--- config.mk ---
export PLATFORM = ihp-sg13g2
export DESIGN_NAME = mem_stage
export DESIGN_NICKNAME = d
export VERILOG_FILES = /design/src/rtl/mem_stage.sv
export SDC_FILE = /design/constraint.sdc
export NUM_CORES = 1
export LEC_CHECK = 0
export BUFFER_PORTS_ARGS = -buffer_cell sg13g2_buf_2
export CORE_AREA = 30 30 210 213
export DETAILED_ROUTE_END_ITERATION = 7
export DIE_AREA = 0 0 240 243
export GPL_ROUTABILITY_DRIVEN = 1
export PLACE_DENSITY = 0.82
export SLEW_MARGIN = 20
export SYNTH_ARGS = -nofsm -noshare
export SYNTH_HDL_FRONTEND = slang
export SYNTH_SLANG_ARGS = --single-unit
--- constraint.sdc ---
create_clock -name clk -period 2.1 [get_ports clk]
set_input_delay 0.105 -clock clk [delete_from_list [all_inputs] [get_ports clk]]
set_output_delay 0.105 -clock clk [all_outputs]
set_load 0.01 [all_outputs]
--- src/rtl/mem_stage.sv ---
// mem_stage -- RV32I memory-access pipeline stage.
//
// Takes the EX/MEM pipeline register, issues a single held request to a
// memory port for loads/stores, stalls the pipeline while the access is in
// flight, and produces the MEM/WB pipeline register.
//
// Ports:
//   clk, Rst            single clock, synchronous active-high reset
//   dbg                 debug freeze: no new request, no MEM_WB update
//   EX_MEM_*            incoming pipeline register (address/result, store
//                       data, memread/memwrite, funct3, rd, regwrite)
//   mem_req/we/addr/    memory request, held stable until mem_ack
//   mem_wdata/mem_be
//   mem_rdata/mem_ack   load data and one-cycle completion strobe
//   mem_hold            stall to all pipeline stages (combinational)
//   mem_fault           one-cycle pulse: illegal access or timeout
//   MEM_WB_*            registered result, extended load data, controls
//
// mem_stage_lane is the per-byte-lane store steering slice (data + enable).

module mem_stage_lane #(
  parameter int LANE  = 0,
  parameter int VEC_W = 8
) (
  input  logic [1:0]       size,      // funct3[1:0]: 0 byte, 1 half, 2 word
  input  logic [1:0]       off,       // byte offset within the word
  input  logic [VEC_W-1:0] byte_src,  // store byte 0 (byte replication)
  input  logic [VEC_W-1:0] half_src,  // store half byte for this lane parity
  input  logic [VEC_W-1:0] word_src,  // store byte at this lane position
  output logic [VEC_W-1:0] wbyte,
  output logic             be
);
  localparam logic [1:0] LN = 2'(LANE);

  always_comb begin
    case (size)
      2'b00: begin
        wbyte = byte_src;
        be    = (off == LN);
      end
      2'b01: begin
        wbyte = half_src;
        be    = (off[1] == LN[1]);
      end
      default: begin
        wbyte = word_src;
        be    = 1'b1;
      end
    endcase
  end
endmodule

module mem_stage #(
  parameter int TIMEOUT_CYC = 255
) (
  input  logic        clk,
  input  logic        Rst,
  input  logic        dbg,
  input  logic [31:0] EX_MEM_alures,
  input  logic [31:0] EX_MEM_wdata,
  input  logic        EX_MEM_memread,
  input  logic        EX_MEM_memwrite,
  input  logic [2:0]  EX_MEM_funct3,
  input  logic [4:0]  EX_MEM_rd,
  input  logic        EX_MEM_regwrite,
  output logic        mem_req,
  output logic        mem_we,
  output logic [31:0] mem_addr,
  output logic [31:0] mem_wdata,
  output logic [3:0]  mem_be,
  input  logic [31:0] mem_rdata,
  input  logic        mem_ack,
  output logic        mem_hold,
  output logic        mem_fault,
  output logic [31:0] MEM_WB_alures,
  output logic [31:0] MEM_WB_memres,
  output logic        MEM_WB_memread,
  output logic [4:0]  MEM_WB_rd,
  output logic        MEM_WB_regwrite
);
  localparam int NUM_LANES = 4;
  localparam int VEC_W     = 8;
  // last BUSY cycle index before the access is abandoned
  localparam logic [7:0] TMO_LAST = 8'(TIMEOUT_CYC - 1);

  typedef enum logic [1:0] {IDLE, BUSY, DONE} state_t;
  state_t state, state_nxt;

  logic [7:0]  cnt;
  logic [1:0]  off_q;
  logic [2:0]  f3_q;
  logic [31:0] buf_res;
  logic        buf_kill;

  // ---------------- request decode ----------------
  logic acc, legal, size_ok, align_ok, tmo;

  always_comb begin
    acc = EX_MEM_memread | EX_MEM_memwrite;
    case (EX_MEM_funct3)
      3'b000, 3'b001, 3'b010: size_ok = 1'b1;
      3'b100, 3'b101:         size_ok = ~EX_MEM_memwrite;  // unsigned forms are load-only
      default:                size_ok = 1'b0;
    endcase
    case (EX_MEM_funct3[1:0])
      2'b01:   align_ok = ~EX_MEM_alures[0];
      2'b10:   align_ok = (EX_MEM_alures[1:0] == 2'b00);
      default: align_ok = 1'b1;
    endcase
    legal = size_ok & align_ok & ~(EX_MEM_memread & EX_MEM_memwrite);
  end

  assign tmo = (cnt == TMO_LAST);

  // ---------------- store lane steering ----------------
  logic [NUM_LANES-1:0][VEC_W-1:0] st_lane;
  logic [NUM_LANES-1:0]            st_be;

  for (genvar i = 0; i < NUM_LANES; i++) begin : g_lane
    mem_stage_lane #(.LANE(i), .VEC_W(VEC_W)) u_lane (
      .size     (EX_MEM_funct3[1:0]),
      .off      (EX_MEM_alures[1:0]),
      .byte_src (EX_MEM_wdata[VEC_W-1:0]),
      .half_src (EX_MEM_wdata[VEC_W*(i%2) +: VEC_W]),
      .word_src (EX_MEM_wdata[VEC_W*i +: VEC_W]),
      .wbyte    (st_lane[i]),
      .be       (st_be[i])
    );
  end

  // ---------------- load extension ----------------
  logic [7:0]  ld_b;
  logic [15:0] ld_h;
  logic [31:0] ld_ext;

  always_comb begin
    ld_b = mem_rdata[{off_q, 3'b000} +: 8];
    ld_h = mem_rdata[{off_q[1], 4'b0000} +: 16];
    case (f3_q)
      3'b000:  ld_ext = {{24{ld_b[7]}}, ld_b};
      3'b100:  ld_ext = {24'd0, ld_b};
      3'b001:  ld_ext = {{16{ld_h[15]}}, ld_h};
      3'b101:  ld_ext = {16'd0, ld_h};
      default: ld_ext = mem_rdata;
    endcase
    if (mem_we) ld_ext = '0;  // stores carry no load result
  end

  // ---------------- control ----------------
  logic        issue, fault_nxt, wb_en, wb_kill, buf_en;
  logic [31:0] wb_res;

  always_comb begin
    state_nxt = state;
    mem_hold  = 1'b0;
    issue     = 1'b0;
    fault_nxt = 1'b0;
    wb_en     = 1'b0;
    wb_kill   = 1'b0;
    wb_res    = '0;
    buf_en    = 1'b0;
    case (state)
      IDLE: begin
        if (!dbg) begin
          if (!acc) begin
            wb_en = 1'b1;
          end else if (legal) begin
            issue     = 1'b1;
            mem_hold  = 1'b1;
            state_nxt = BUSY;
          end else begin
            wb_en     = 1'b1;
            wb_kill   = 1'b1;
            fault_nxt = 1'b1;
          end
        end
      end
      BUSY: begin
        if (mem_ack || tmo) begin
          // ack wins over a coincident timeout
          fault_nxt = ~mem_ack;
          if (dbg) begin
            // completion parked until the freeze lifts; keep the pipe held
            buf_en    = 1'b1;
            mem_hold  = 1'b1;
            state_nxt = DONE;
          end else begin
            // release the stall so the finished (or aborted) op retires
            wb_en     = 1'b1;
            wb_kill   = ~mem_ack;
            wb_res    = mem_ack ? ld_ext : '0;
            state_nxt = IDLE;
          end
        end else begin
          mem_hold = 1'b1;
        end
      end
      DONE: begin
        if (dbg) begin
          mem_hold = 1'b1;
        end else begin
          wb_en     = 1'b1;
          wb_kill   = buf_kill;
          wb_res    = buf_res;
          state_nxt = IDLE;
        end
      end
      default: state_nxt = IDLE;
    endcase
    if (Rst) mem_hold = 1'b0;
  end

  assign mem_req = (state == BUSY);

  always_ff @(posedge clk) begin
    if (Rst) begin
      state           <= IDLE;
      cnt             <= '0;
      mem_fault       <= 1'b0;
      mem_we          <= 1'b0;
      mem_addr        <= '0;
      mem_wdata       <= '0;
      mem_be          <= '0;
      off_q           <= '0;
      f3_q            <= '0;
      buf_res         <= '0;
      buf_kill        <= 1'b0;
      MEM_WB_alures   <= '0;
      MEM_WB_memres   <= '0;
      MEM_WB_memread  <= 1'b0;
      MEM_WB_rd       <= '0;
      MEM_WB_regwrite <= 1'b0;
    end else begin
      state     <= state_nxt;
      mem_fault <= fault_nxt;
      if (issue) begin
        cnt       <= '0;
        mem_we    <= EX_MEM_memwrite;
        mem_addr  <= {EX_MEM_alures[31:2], 2'b00};
        mem_wdata <= EX_MEM_memwrite ? st_lane : '0;
        mem_be    <= EX_MEM_memwrite ? st_be : '0;
        off_q     <= EX_MEM_alures[1:0];
        f3_q      <= EX_MEM_funct3;
      end else if (state == BUSY) begin
        cnt <= cnt + 8'd1;
      end
      if (buf_en) begin
        buf_res  <= mem_ack ? ld_ext : '0;
        buf_kill <= ~mem_ack;
      end
      if (wb_en) begin
        MEM_WB_alures   <= EX_MEM_alures;
        MEM_WB_memres   <= wb_res;
        MEM_WB_memread  <= EX_MEM_memread & ~wb_kill;
        MEM_WB_rd       <= EX_MEM_rd;
        MEM_WB_regwrite <= EX_MEM_regwrite & ~wb_kill;
      end
    end
  end
endmodule
# == After elaboration in Yosys (flattened, before gate mapping) ==
# Index checks and enable logic that the tools add are counted.
# totals
regBits,187
latch_bits,0
mem_bits_rw,0
rom_bits,0
inputBits,111
output_inout_bits,143
word_cells,111
n_memories,0
# op_classes
addsub,1
n_mul,0
div,0
magnitude_cmp,0
n_eq_ne,20
n_shift,2
n_mux,49
bitwise_logic,12
reduce_logical,11
# ops
cell,n
$mux 32,6
$pmux 32 s4,1
$pmux 32 s2,1
$shiftx 32x6->16,1
$shiftx 32x6->8,1
$mux 1,20
$mux 8,2
$pmux 8 s2,1
$pmux 1 s2,7
$eq 3x3->1 const B,4
$mux 2,6
$pmux 1 s3,3
$add 8x1->8 const B,1
$eq 2x2->1 const B,4
$eq 8x8->1 const B,1
$ne 2x2->1 const B,4
$eq 2x1->1 const B,3
$eq 3x1->1 const B,2
$logic_not 2->1,3
$logic_not 3->1,2
$not 1->1,6
$pmux 2 s3,1
$reduce_or 2->1,3
$and 1x1->1,5
other kinds (7),7

# == Longest topological paths before layout ==
# Gate-level depths: netlist of the first run.
# depth
depth_word,11
ltp_mapped,10
mapped_depth_nobuf,5

# == Cells and area by module ==
# A second synthesis of the first run with hierarchy kept.
# hier_totals
hier_cells,1089
area_unflattened_um2,18936.9
# modules_own_cells
module,instances,cells_each,area_each_um2,seq_area_each_um2
mem_stage,1,1009,17487.2,9160.9
mem_stage_lane (g_lane[2].u_lane),1,20,366.5,0.0
mem_stage_lane (g_lane[3].u_lane),1,20,362.9,0.0
mem_stage_lane (g_lane[0].u_lane),1,20,361.1,0.0
mem_stage_lane (g_lane[1].u_lane),1,20,359.3,0.0

# == Worst setup path before layout of the first run ==
# OpenSTA, ideal clock, no wires.
# synth_timing
path_type,register to register
startpoint,register cnt[4]
endpoint,register MEM_WB_alures[0]
setup_ns,0.118
arrival_ns,1.113
required_time_ns,1.982
setup_slack_ns,0.869
stages_incl_launch_ff,8
path_buffers,2
period_less_slack_ns,1.231
cell_sequence,dfrbpq_1 -> nand4_1 -> nor4_2 -> a22oi_1 -> and2_2 -> buf_16 -> buf_16 -> mux2_1
# synth_between
elab_chain_cells,4
# synth_lines
item,line,rtl
start: declaration,89,logic [7:0] cnt;
start signal: assignment,245,cnt <= cnt + 8'd1;
$eq 8x8->1,113,assign tmo = (cnt == TMO_LAST);
$logic_or 1x1->1,179,if (mem_ack || tmo) begin
$mux 1,179,
$pmux 1 s3,162,case (state)
end signal: assignment,252,MEM_WB_alures <= EX_MEM_alures;
end: declaration,75,"output logic [31:0] MEM_WB_alures,"
# Every way passes these cells.
# A chain may end at the register's enable or synchronous reset.

# == Final worst setup path of the first run ==
# layout_timing
startpoint,register state[0]
endpoint,output mem_hold
# layout_between
elab_chain_cells,3
word_cells_on_any_way,5
cone_classes,eq/ne: 2; mux: 2; reduce/logical: 1
# layout_lines
item,line,rtl
start: declaration,87,"state_t state, state_nxt;"
start signal: assignment,234,state <= state_nxt;
$eq 2x2->1 (tied with other cells),162,
$pmux 1 s3 (*),162,
$mux 1 (*),210,if (Rst) mem_hold = 1'b0;
end: declaration,73,"output logic mem_hold,"
# Every way passes the cells marked *; elsewhere a longest branch is shown, timed or not.

==> impl_metrics.py, run 1 <==
metrics = {
    "run_status": {
        "status": "finished with violations",
        "violations": "max-fanout violations",
    },
    "floorplan": {
        "dieArea_um2": 58300,
        "initial_utilization_pct": 53.9,
        "tap_cells": 0,
        "die_h_um": 243,
        "num_rows": 48,
        "core_um2": 32600,
        "io_pins": 254,
        "die_w_um": 240,
    },
    "global_routing": {
        "grt_first_pass_wirelength_mm": 67.6,
        "grt_max_degree": 17,
        "antenna_found_initial": 0,
        "grt_util_all_layers_pct": 10.1,
        "grt.overflow.total": 0,
        "grt_pass1_vias": 9382,
    },
    "power_and_ir_drop": {
        "clkPwrFrac_pct": 37.1,
        "power_leakage_nw": 734,
        "power_switching_mw": 1.54,
        "pwr_density_cell_nw_per_um2": 388,
        "ir_drop_mv": 9.84,
        "intPower_mw": 7.57,
        "comb_power_share_pct": 8.1,
        "pwr-share-seq_pct": 54.8,
        "power_switching_share_pct": 16.9,
    },
    "clock_tree": {
        "cts_inserted_buffers": 49,
        "clock_sinks": 187,
        "post-cts-setup-buffers": 0,
        "cts_hold_buf": 57,
        "cts_resized": 0,
        "cts_htree_levels": 5,
        "clk_latency_ns": 0.37,
        "cts_root_buf": "buf_8",
        "clk_pin_slew_worst_paths_ns": 0.03,
        "cts_tree": "built",
        "clk_path_buf_depth": 3,
    },
    "yosys": {
        "synth_compound_area_share_pct": 16.2,
        "synth_top_area_cell": "dfrbpq_1",
        "ys_warn_count": 1,
        "synth_cells": 1054,
        "synth_area_leaders": "dfrbpq_1 (52%), nand2_1 (5.4%), nor2b_1 (5.1%)",
        "synthXorXnorAreaFrac_pct": 0.661,
        "synthDominantCellAreaShare_pct": 52.2,
        "yosysMostFrequentCell": "dfrbpq_1",
        "synth_comb_area_leader": "simple AND/OR/NAND/NOR gates",
        "synth-simple-area-share_pct": 19.2,
        "synthTopCellsByCount": "dfrbpq_1 (187), nand2_1 (131), nor2b_1 (99)",
        "avgSynthCellArea_um2": 16.7,
        "netlist_area_um2": 17600,
        "ys_seq_area_share_pct": 52.2,
        "ys_types": 33,
        "ys.flop_type": "dfrbpq_1",
        "synth.mux.area_fraction_pct": 5.12,
        "ys_ff_latch": 187,
    },
    "critical_path": {
        "path_cells": "nor3_1, nand2_1, nor3_1, buf_1, a21oi_1, a21oi_1, buf_2",
        "startpoint_type": "register",
        "critical-path-max-stage-delay_ns": 0.33,
        "cp-end-kind": "output pin",
        "crit_slowest_cell": "nor3_1",
        "critical_path_arrival_ns": 1.71,
        "cp_max_fo": 8,
        "criticalPathCategory": "register to output pin",
        "required_ns": 2.00,
    },
    "placed_design": {
        "placed_area_um2": 21000,
        "port_buffers": 251,
        "dpl.hpwl_mm": 35.2,
        "place.gp.congestion": 0.605,
    },
    "detailed_routing": {
        "drt-pass1-iter-count": 4,
        "drt_iter0_markers": 605,
        "wl_metal4_mm": 1.46,
        "wl_mm": 45.6,
        "postRouteAntennaNets": 0,
        "drc": 0,
        "wl_metal3_mm": 20.1,
        "routedWlPerCell_um": 28.3,
        "vias_per_cell": 5.57,
        "vias": 8992,
        "metal2Wirelength_mm": 24.0,
    },
    "sta": {
        "worst_pin_slew_ns": 0.449,
        "relSlewSlack_pct": 82.1,
        "setup_tns_ns": 0,
        "hold_violations": 0,
        "fmax_mhz": 550,
        "skew_ns": 0.00638,
        "slew_viol_final": 0,
        "finalSetupViolCount": 0,
        "grt_setup_unrepaired": "no",
        "holdWs_ns": 0.0222,
        "finalCritPeriodShare_pct": 86.6,
        "drv_fanout": 1,
        "period_minus_slack_ns": 1.82,
    },
    "cells_and_area": {
        "num_antenna_cells": 0,
        "nNetsFinal": 1721,
        "syn2layout_area_growth_pct": 33.7,
        "multi_input_area_um2": 7240,
        "stdcell_area_um2": 23500,
        "num-fill-cells": 1473,
        "drive_gt1_share_pct": 19.5,
        "seq_area_um2": 9160,
    },
    "flow_run": {
        "maxCapViolations": 0,
    },
    "min_path": {
        "min-delay-path-class": "primary input to register",
    },
}
-- cell usage in the layout, fill, tap and decap left out --
| master | count |
|---|---|
| nand3_1 | 6 |
| mux2_1 | 43 |
| nor3_2 | 2 |
| buf_1 | 97 |
| nand2_2 | 2 |
| buf_16 | 16 |
| nor4_2 | 2 |
| tielo | 2 |
| inv_1 | 46 |
| dlygate4sd3_1 | 59 |
| nor2b_1 | 99 |
| a22oi_1 | 44 |
| buf_4 | 1 |
| a21oi_1 | 78 |
| a21o_1 | 56 |
| nand2_1 | 131 |
| and2_1 | 31 |
| xor2_1 | 3 |
| nand2b_1 | 42 |
| a221oi_1 | 8 |
| nor2_1 | 47 |
| nand4_1 | 10 |
| nor3_1 | 17 |
| tiehi | 187 |
| xnor2_1 | 5 |
| and3_1 | 3 |
| buf_8 | 33 |
| buf_2 | 252 |
| dfrbpq_1 | 187 |
| o21ai_1 | 92 |
| and2_2 | 1 |
| or2_1 | 3 |
| mux2_2 | 6 |
| nand3b_1 | 1 |
| and4_1 | 1 |
-- state kept, by name (all words and copies together), names as in the netlist, 2 cells and up --
signal,count
MEM_WB_alures,32
MEM_WB_memres,32
MEM_WB_rd,5
buf_res,32
cnt,8
f3_q,3
mem_addr,30
mem_be,4
mem_wdata,32
off_q,2
state,2
-- layer usage --
layer / share of wire (%) / up-vias / GRT usage (%)
Metal1: - / 4612 / -
Metal2: 53 / 4120 / 25.4
Metal3: 44 / 256 / 15.9
Metal4: 3.2 / 4 / 0.233
Metal5: 0.21 / - / 0.0766
-- critical path, delay by kind of cell (launching register included) --
family	cells	cell delay (ns)
AOI/OAI and AO/OA	2	0.18
buffers and inverters	2	0.31
DFF	1	0.23
and+or+nand+nor	3	0.62
-- cell families after synthesis --
logic type	Yosys count
AND/OR/NAND/NOR	398
AO/OA/AOI/OAI	278
flip-flops	187
buffers and inverters	132
multiplexers	49
XOR/XNOR	8
other	2
-- worst paths after layout --
path / startpoint / end / slack [ns] / cells past startpoint
setup / recovery: state[0] / mem_hold / 0.28 / 7
hold / removal: EX_MEM_memread / MEM_WB_memread / 0.02 / 4
setup reg to reg: cnt[5] / MEM_WB_rd[2] / 0.38 / 7
hold reg to reg: buf_kill / buf_kill / 0.29 / 2
-- power by group through the flow --
stage | Clock, mW | Combinational (mW) | Sequential, mW
after CTS | 3.41 | 0.724 | 4.99
after floorplan | 0 | 0.418 | 5.04
final | 3.38 | 0.742 | 4.99
after detailed placement | 0 | 0.652 | 5.03
after global routing | 3.56 | 0.806 | 5.00
after global placement | 0 | 0.640 | 5.03
-- final cells by class --
class / count / area share [%]
clock buffers: 49 / 6.40
multi-input cells: 733 / 30.8
repair buffers: 409 / 16.9
tie cells: 189 / 5.84
inverters: 41 / 0.950
clock inverters: 5 / 0.116
flip-flops and latches: 187 / 39.0
-- metrics by stage --
stage | setup slack (ns) | power, mW | std cells | utilization [%]
4_1_cts | 0.218 | 9.12 | 1611 | 72.0
3_3_place_gp | 0.493 | 5.67 | 1500 | 64.5
3_5_place_dp | 0.450 | 5.68 | 1500 | 64.5
6_report | 0.281 | 9.11 | 1613 | 72.1
5_1_grt | 0.0530 | 9.37 | 1613 | 72.1
2_1_floorplan | 0.869 | 5.46 | 1241 | -
Note: power is estimated with default switching activity, not from simulation.
==> run 2, diff against run 1 <==
--- a/config.mk
+++ b/config.mk
@@ -10,8 +10,8 @@
 export DETAILED_ROUTE_END_ITERATION = 7
 export DIE_AREA = 0 0 240 243
 export GPL_ROUTABILITY_DRIVEN = 1
+export HOLD_SLACK_MARGIN = 0.06
 export PLACE_DENSITY = 0.82
-export SLEW_MARGIN = 20
 export SYNTH_ARGS = -nofsm -noshare
 export SYNTH_HDL_FRONTEND = slang
 export SYNTH_SLANG_ARGS = --single-unit
==> run 2 against run 1 <==
  * The run still ends with max-fanout violations unresolved
  * Sequential power hardly changed
  * Combinational power is 5.9% higher
  * Flip-flop and latch count stayed put
  * Global-route usage is 0.50 points higher
  * Clock power hardly changed
  * Final area is 2.2% higher
  * Cell count is 1.9% higher
  * Maximum frequency is 1.7% lower
  * Count of clock-buffer cells in the layout stayed put
  * Critical path depth stayed put
  * First-iteration DRC count is 7.3% higher
  * Largest cell class unchanged
  * Largest power group unchanged
==> impl_metrics.py, run 2 (same netlist as run 1, synthesis figures left out) <==
metrics = {
    "critical_path": {
        "startpoint_type": "register",
        "cp-startpoint": "off_q[1]",
        "critical-path-max-stage-delay_ns": 0.38,
        "r2r_start": "off_q[1]",
        "cp_max_fo": 8,
        "critical_path_arrival_ns": 2.10,
        "cp_top_family": "buffers and inverters",
        "cp-end-kind": "register",
        "crit_slowest_cell": "dlygate4sd3_1",
        "r2r-end": "MEM_WB_memres[23]",
        "r2r_setup_slack_ns": 0.25,
        "criticalPathCategory": "register to register",
        "required_ns": 2.35,
        "r2r_cells": 7,
        "path_cells": "mux2_1, and3_1, o21ai_1, buf_1, and2_1, a21oi_1, dlygate4sd3_1",
        "crit_buf_inv": 2,
    },
    "clock_tree": {
        "cts_inserted_buffers": 49,
        "cts_tree": "built",
        "clk_latency_ns": 0.37,
        "clock_sinks": 187,
        "cts_htree_levels": 5,
        "cts_root_buf": "buf_8",
        "clk_path_buf_depth": 3,
        "clk_pin_slew_worst_paths_ns": 0.03,
    },
    "cells_and_area": {
        "nNetsFinal": 1752,
        "drive_gt1_share_pct": 19.2,
        "syn2layout_area_growth_pct": 36.6,
        "final_common_cell": "buf_2",
        "num-fill-cells": 1414,
        "num_antenna_cells": 0,
        "final_cell_mix": "buf_2 (252), dfrbpq_1 (187), tiehi (187)",
    },
    "sta": {
        "setup_ws_ns": 0.249,
        "fmax_mhz": 540,
        "finalCritPeriodShare_pct": 88.2,
        "worst_pin_slew_ns": 0.494,
        "drv_fanout": 1,
        "period_minus_slack_ns": 1.85,
        "finalSetupViolCount": 0,
        "slew_viol_final": 0,
        "grt_setup_unrepaired": "no",
        "relSlewSlack_pct": 80.3,
        "setup_tns_ns": 0,
        "hold_violations": 0,
        "skew_ns": 0.00708,
        "holdWs_ns": 0.0790,
    },
    "floorplan": {
        "num_rows": 48,
        "io_pins": 254,
        "die_w_um": 240,
        "die_h_um": 243,
        "core_um2": 32600,
        "tap_cells": 0,
        "dieArea_um2": 58300,
        "initial_utilization_pct": 53.9,
    },
    "detailed_routing": {
        "wl_metal4_mm": 2.49,
        "metal2Wirelength_mm": 24.8,
        "postRouteAntennaNets": 0,
        "vias_per_cell": 5.69,
        "drc": 0,
        "drt_iter0_markers": 649,
        "routedWlPerCell_um": 29.2,
        "wl_metal3_mm": 20.7,
        "vias": 9360,
        "drt-pass1-iter-count": 5,
        "wl_mm": 48.0,
    },
    "placed_design": {
        "place.gp.congestion": 0.605,
        "dpl.hpwl_mm": 35.2,
        "place_ws_ns": 0.450,
        "port_buffers": 251,
    },
    "power_and_ir_drop": {
        "ir_drop_mv": 9.91,
        "power_switching_mw": 1.56,
        "pwr_density_cell_nw_per_um2": 382,
        "power_switching_share_pct": 17.0,
        "power_leakage_nw": 719,
        "comb_power_share_pct": 8.6,
        "clkPwrFrac_pct": 36.9,
        "intPower_mw": 7.60,
        "pwr-share-seq_pct": 54.5,
        "power_mw": 9.16,
    },
    "flow_run": {
        "maxCapViolations": 0,
    },
    "global_routing": {
        "grt_max_degree": 17,
        "antenna_found_initial": 0,
        "grt_first_pass_wirelength_mm": 70.6,
        "grt_pass1_vias": 9630,
        "grt_util_all_layers_pct": 10.6,
        "grt.overflow.total": 0,
    },
    "min_path": {
        "holdPathEnd": "buf_res[29]",
        "min-delay-path-class": "primary input to register",
        "min_path_cells": 4,
        "hp-start": "mem_rdata[29]",
    },
    "run_status": {
        "status": "finished with violations",
        "violations": "max-fanout violations",
    },
}
run 2: changes by cell type in the layout (fill, tap and decap cells not counted), sizes merged:
cell	change
dlygate4sd3	+31
run 2: repair_timing:
item | in CTS | in global routing
gates resized for setup | 0 | 0
setup buffers | 0 | 0
endpoints found under the hold margin | 131 | 0
hold buffers | 90 | 0
run 2: worst max path at each step:
stage | to | slack [ns] | cells after the start
CTS | mem_hold | 0.22 | 7
detailed placement | MEM_WB_rd[3] | 0.45 | 8
global placement | mem_wdata[22] | 0.49 | 6
floorplan | MEM_WB_alures[0] | 0.87 | 7
finish | MEM_WB_memres[23] | 0.25 | 7
global route | mem_hold | 0.07 | 7
run 2: layout make-up:
| class | count | area, µm² | area share (%) |
|---|---|---|---|
| flip-flops and latches | 187 | 9160 | 38.2 |
| multi-input cells | 733 | 7240 | 30.2 |
| repair buffers | 440 | 4470 | 18.6 |
| clock buffers | 49 | 1500 | 6.27 |
| tie cells | 189 | 1370 | 5.72 |
| inverters | 41 | 223 | 0.930 |
| clock inverters | 5 | 27.2 | 0.113 |
run 2: layer usage:
layer | up-vias | share of wire (%) | global-route usage, %
Metal1 | 4677 | - | -
Metal2 | 4325 | 52 | 26.9
Metal3 | 356 | 43 | 16.3
Metal4 | 2 | 5.2 | 0.639
Metal5 | - | 0.010 | 0
run 2: power by group through the flow:
stage          Combinational (mW)  Sequential (mW)  Clock [mW]
3_5_place_dp                0.652             5.03           0
3_3_place_gp                0.640             5.03           0
4_1_cts                     0.760             4.99        3.41
5_1_grt                     0.850             5.00        3.56
2_1_floorplan               0.418             5.04           0
6_report                    0.786             4.99        3.38
run 2: worst min-delay path: stages:
cell     delay [ns]
buf_2          0.08
and2_1         0.08
o21ai_1        0.08
o21ai_1        0.05
run 2: per-stage QoR:
stage	instances	util (%)	instance area (µm²)
after global placement	1500	64.5	21000
final	1644	73.7	24000
after detailed placement	1500	64.5	21000
after floorplan	1241	-	18900
after CTS	1644	73.7	24000
after global routing	1644	73.7	24000
==> run 3, diff against run 2 <==
--- a/config.mk
+++ b/config.mk
@@ -11,7 +11,7 @@
 export DIE_AREA = 0 0 240 243
 export GPL_ROUTABILITY_DRIVEN = 1
 export HOLD_SLACK_MARGIN = 0.06
-export PLACE_DENSITY = 0.82
+export PLACE_DENSITY = 0.83
 export SYNTH_ARGS = -nofsm -noshare
 export SYNTH_HDL_FRONTEND = slang
 export SYNTH_SLANG_ARGS = --single-unit
==> run 3 against run 2 <==
  * Final area about the same
  * Routed wire length down 0.38%
  * Via count up 1.5%
  * Setup slack better by 0.045 ns
  * Non-clock buffer count up 1
  * Utilization about the same
  * Global-route usage down 0.077 points
  * The run still ends with max-fanout violations unresolved
  * Critical path depth up 1
  * Worst hold slack about the same
  * Sequential power about the same
==> impl_metrics.py, run 3 (same netlist as run 1, synthesis figures left out) <==
metrics = {
    "sta": {
        "setup_tns_ns": 0,
        "slew_viol_final": 0,
        "grt_setup_unrepaired": "no",
        "relSlewSlack_pct": 82.8,
        "finalCritPeriodShare_pct": 86.0,
        "worst_pin_slew_ns": 0.432,
        "hold_violations": 0,
        "finalSetupViolCount": 0,
        "period_minus_slack_ns": 1.81,
        "skew_ns": 0.00937,
        "drv_fanout": 1,
        "setup_ws_ns": 0.294,
        "fmax_mhz": 554,
    },
    "clock_tree": {
        "cts_inserted_buffers": 49,
        "clock_sinks": 187,
        "cts_resized": 0,
        "cts_root_buf": "buf_8",
        "clk_latency_ns": 0.37,
        "clk_path_buf_depth": 3,
        "cts_htree_levels": 5,
        "cts_tree": "built",
        "clk_pin_slew_worst_paths_ns": 0.03,
    },
    "power_and_ir_drop": {
        "pwr_density_cell_nw_per_um2": 383,
        "power_leakage_nw": 715,
        "ir_drop_mv": 6.37,
    },
    "placed_design": {
        "place.gp.congestion": 0.600,
        "dpl.hpwl_mm": 35.5,
        "place_ws_ns": 0.430,
        "port_buffers": 251,
    },
    "critical_path": {
        "crit_slowest_cell": "dlygate4sd3_1",
        "cp_max_fo": 8,
        "r2r_cells": 8,
        "cp-end-kind": "register",
        "critical-path-max-stage-delay_ns": 0.37,
        "startpoint_type": "register",
        "critical_path_arrival_ns": 2.06,
        "path_cells": "nor3_1, nand2_1, nor3_1, buf_1, buf_1, nand2_1, a21oi_1, dlygate4sd3_1",
        "criticalPathCategory": "register to register",
        "required_ns": 2.35,
    },
    "global_routing": {
        "grt_first_pass_wirelength_mm": 69.8,
        "grt.overflow.total": 0,
        "grt_max_degree": 17,
        "grt_util_all_layers_pct": 10.6,
        "grt_pass1_vias": 9388,
        "antenna_found_initial": 0,
    },
    "cells_and_area": {
        "final_common_cell": "buf_2",
        "num_antenna_cells": 0,
        "syn2layout_area_growth_pct": 36.6,
        "nNetsFinal": 1753,
        "final_cell_mix": "buf_2 (253), dfrbpq_1 (187), tiehi (187)",
        "drive_gt1_share_pct": 19.1,
    },
    "floorplan": {
        "num_rows": 48,
        "tap_cells": 0,
        "die_h_um": 243,
        "die_w_um": 240,
        "initial_utilization_pct": 53.9,
        "core_um2": 32600,
        "io_pins": 254,
        "dieArea_um2": 58300,
    },
    "run_status": {
        "violations": "max-fanout violations",
        "status": "finished with violations",
    },
    "min_path": {
        "min_path_cells": 4,
        "min-delay-path-class": "primary input to register",
    },
    "detailed_routing": {
        "drc": 0,
        "vias_per_cell": 5.78,
        "wl_mm": 47.8,
        "postRouteAntennaNets": 0,
        "vias": 9501,
        "routedWlPerCell_um": 29.1,
        "drt-pass1-iter-count": 5,
        "drt_iter0_markers": 711,
    },
    "flow_run": {
        "maxCapViolations": 0,
    },
}
[run 3: final cells by class]
class | count | area [µm²]
tie cells | 189 | 1370
fillers | 1414 | 8580
inverters | 41 | 223
clock buffers | 49 | 1500
repair buffers | 441 | 4470
multi-input cells | 733 | 7240
flip-flops and latches | 187 | 9160
clock inverters | 5 | 27.2
[run 3: per-stage QoR]
step	total power [mW]	std cells	instance area [µm²]	util (%)	hold WS, ns
floorplan	5.46	1241	18900	-	0.201
global placement	5.67	1502	21000	64.5	0.278
detailed placement	5.69	1502	21000	64.5	0.287
CTS	9.17	1645	24000	73.7	0.0610
global route	9.42	1645	24000	73.7	0.0650
finish	9.18	1645	24000	73.7	0.0790
[run 3: critical path, delay by kind of cell (launching register included)]
kind / cells / cell delay, ns
buffers and inverters: 3 / 0.79
AND/OR/NAND/NOR: 4 / 0.59
flip-flops: 1 / 0.23
AO/OA/AOI/OAI: 1 / 0.07
[run 3: repair_timing]
action,CTS,global route
hold endpoints to repair,134,0
setup buffers,0,0
hold buffers,89,0
[run 3: final timing paths]
| check | from | end | slack [ns] |
|---|---|---|---|
| max | state[0] | mem_addr[19] | 0.29 |
| min | mem_rdata[30] | buf_res[30] | 0.08 |
| max reg2reg | state[0] | mem_addr[19] | 0.29 |
| min reg2reg | MEM_WB_memres[27] | MEM_WB_memres[27] | 0.29 |
[run 3: routing by layer]
metal | GRT usage, % | routed length (µm) | vias to the layer above
Metal5 | 0 | 77 | -
Metal4 | 0.813 | 2910 | 12
Metal3 | 15.6 | 19700 | 426
Metal2 | 27.3 | 25100 | 4388
Metal1 | - | - | 4675
[run 3: report_power, final]
part	internal [mW]	total (mW)	switching, mW
Combinational	0.383	0.786	0.403
Clock	2.27	3.40	1.13
Sequential	4.95	4.99	0.0382
Total	7.60	9.18	1.57
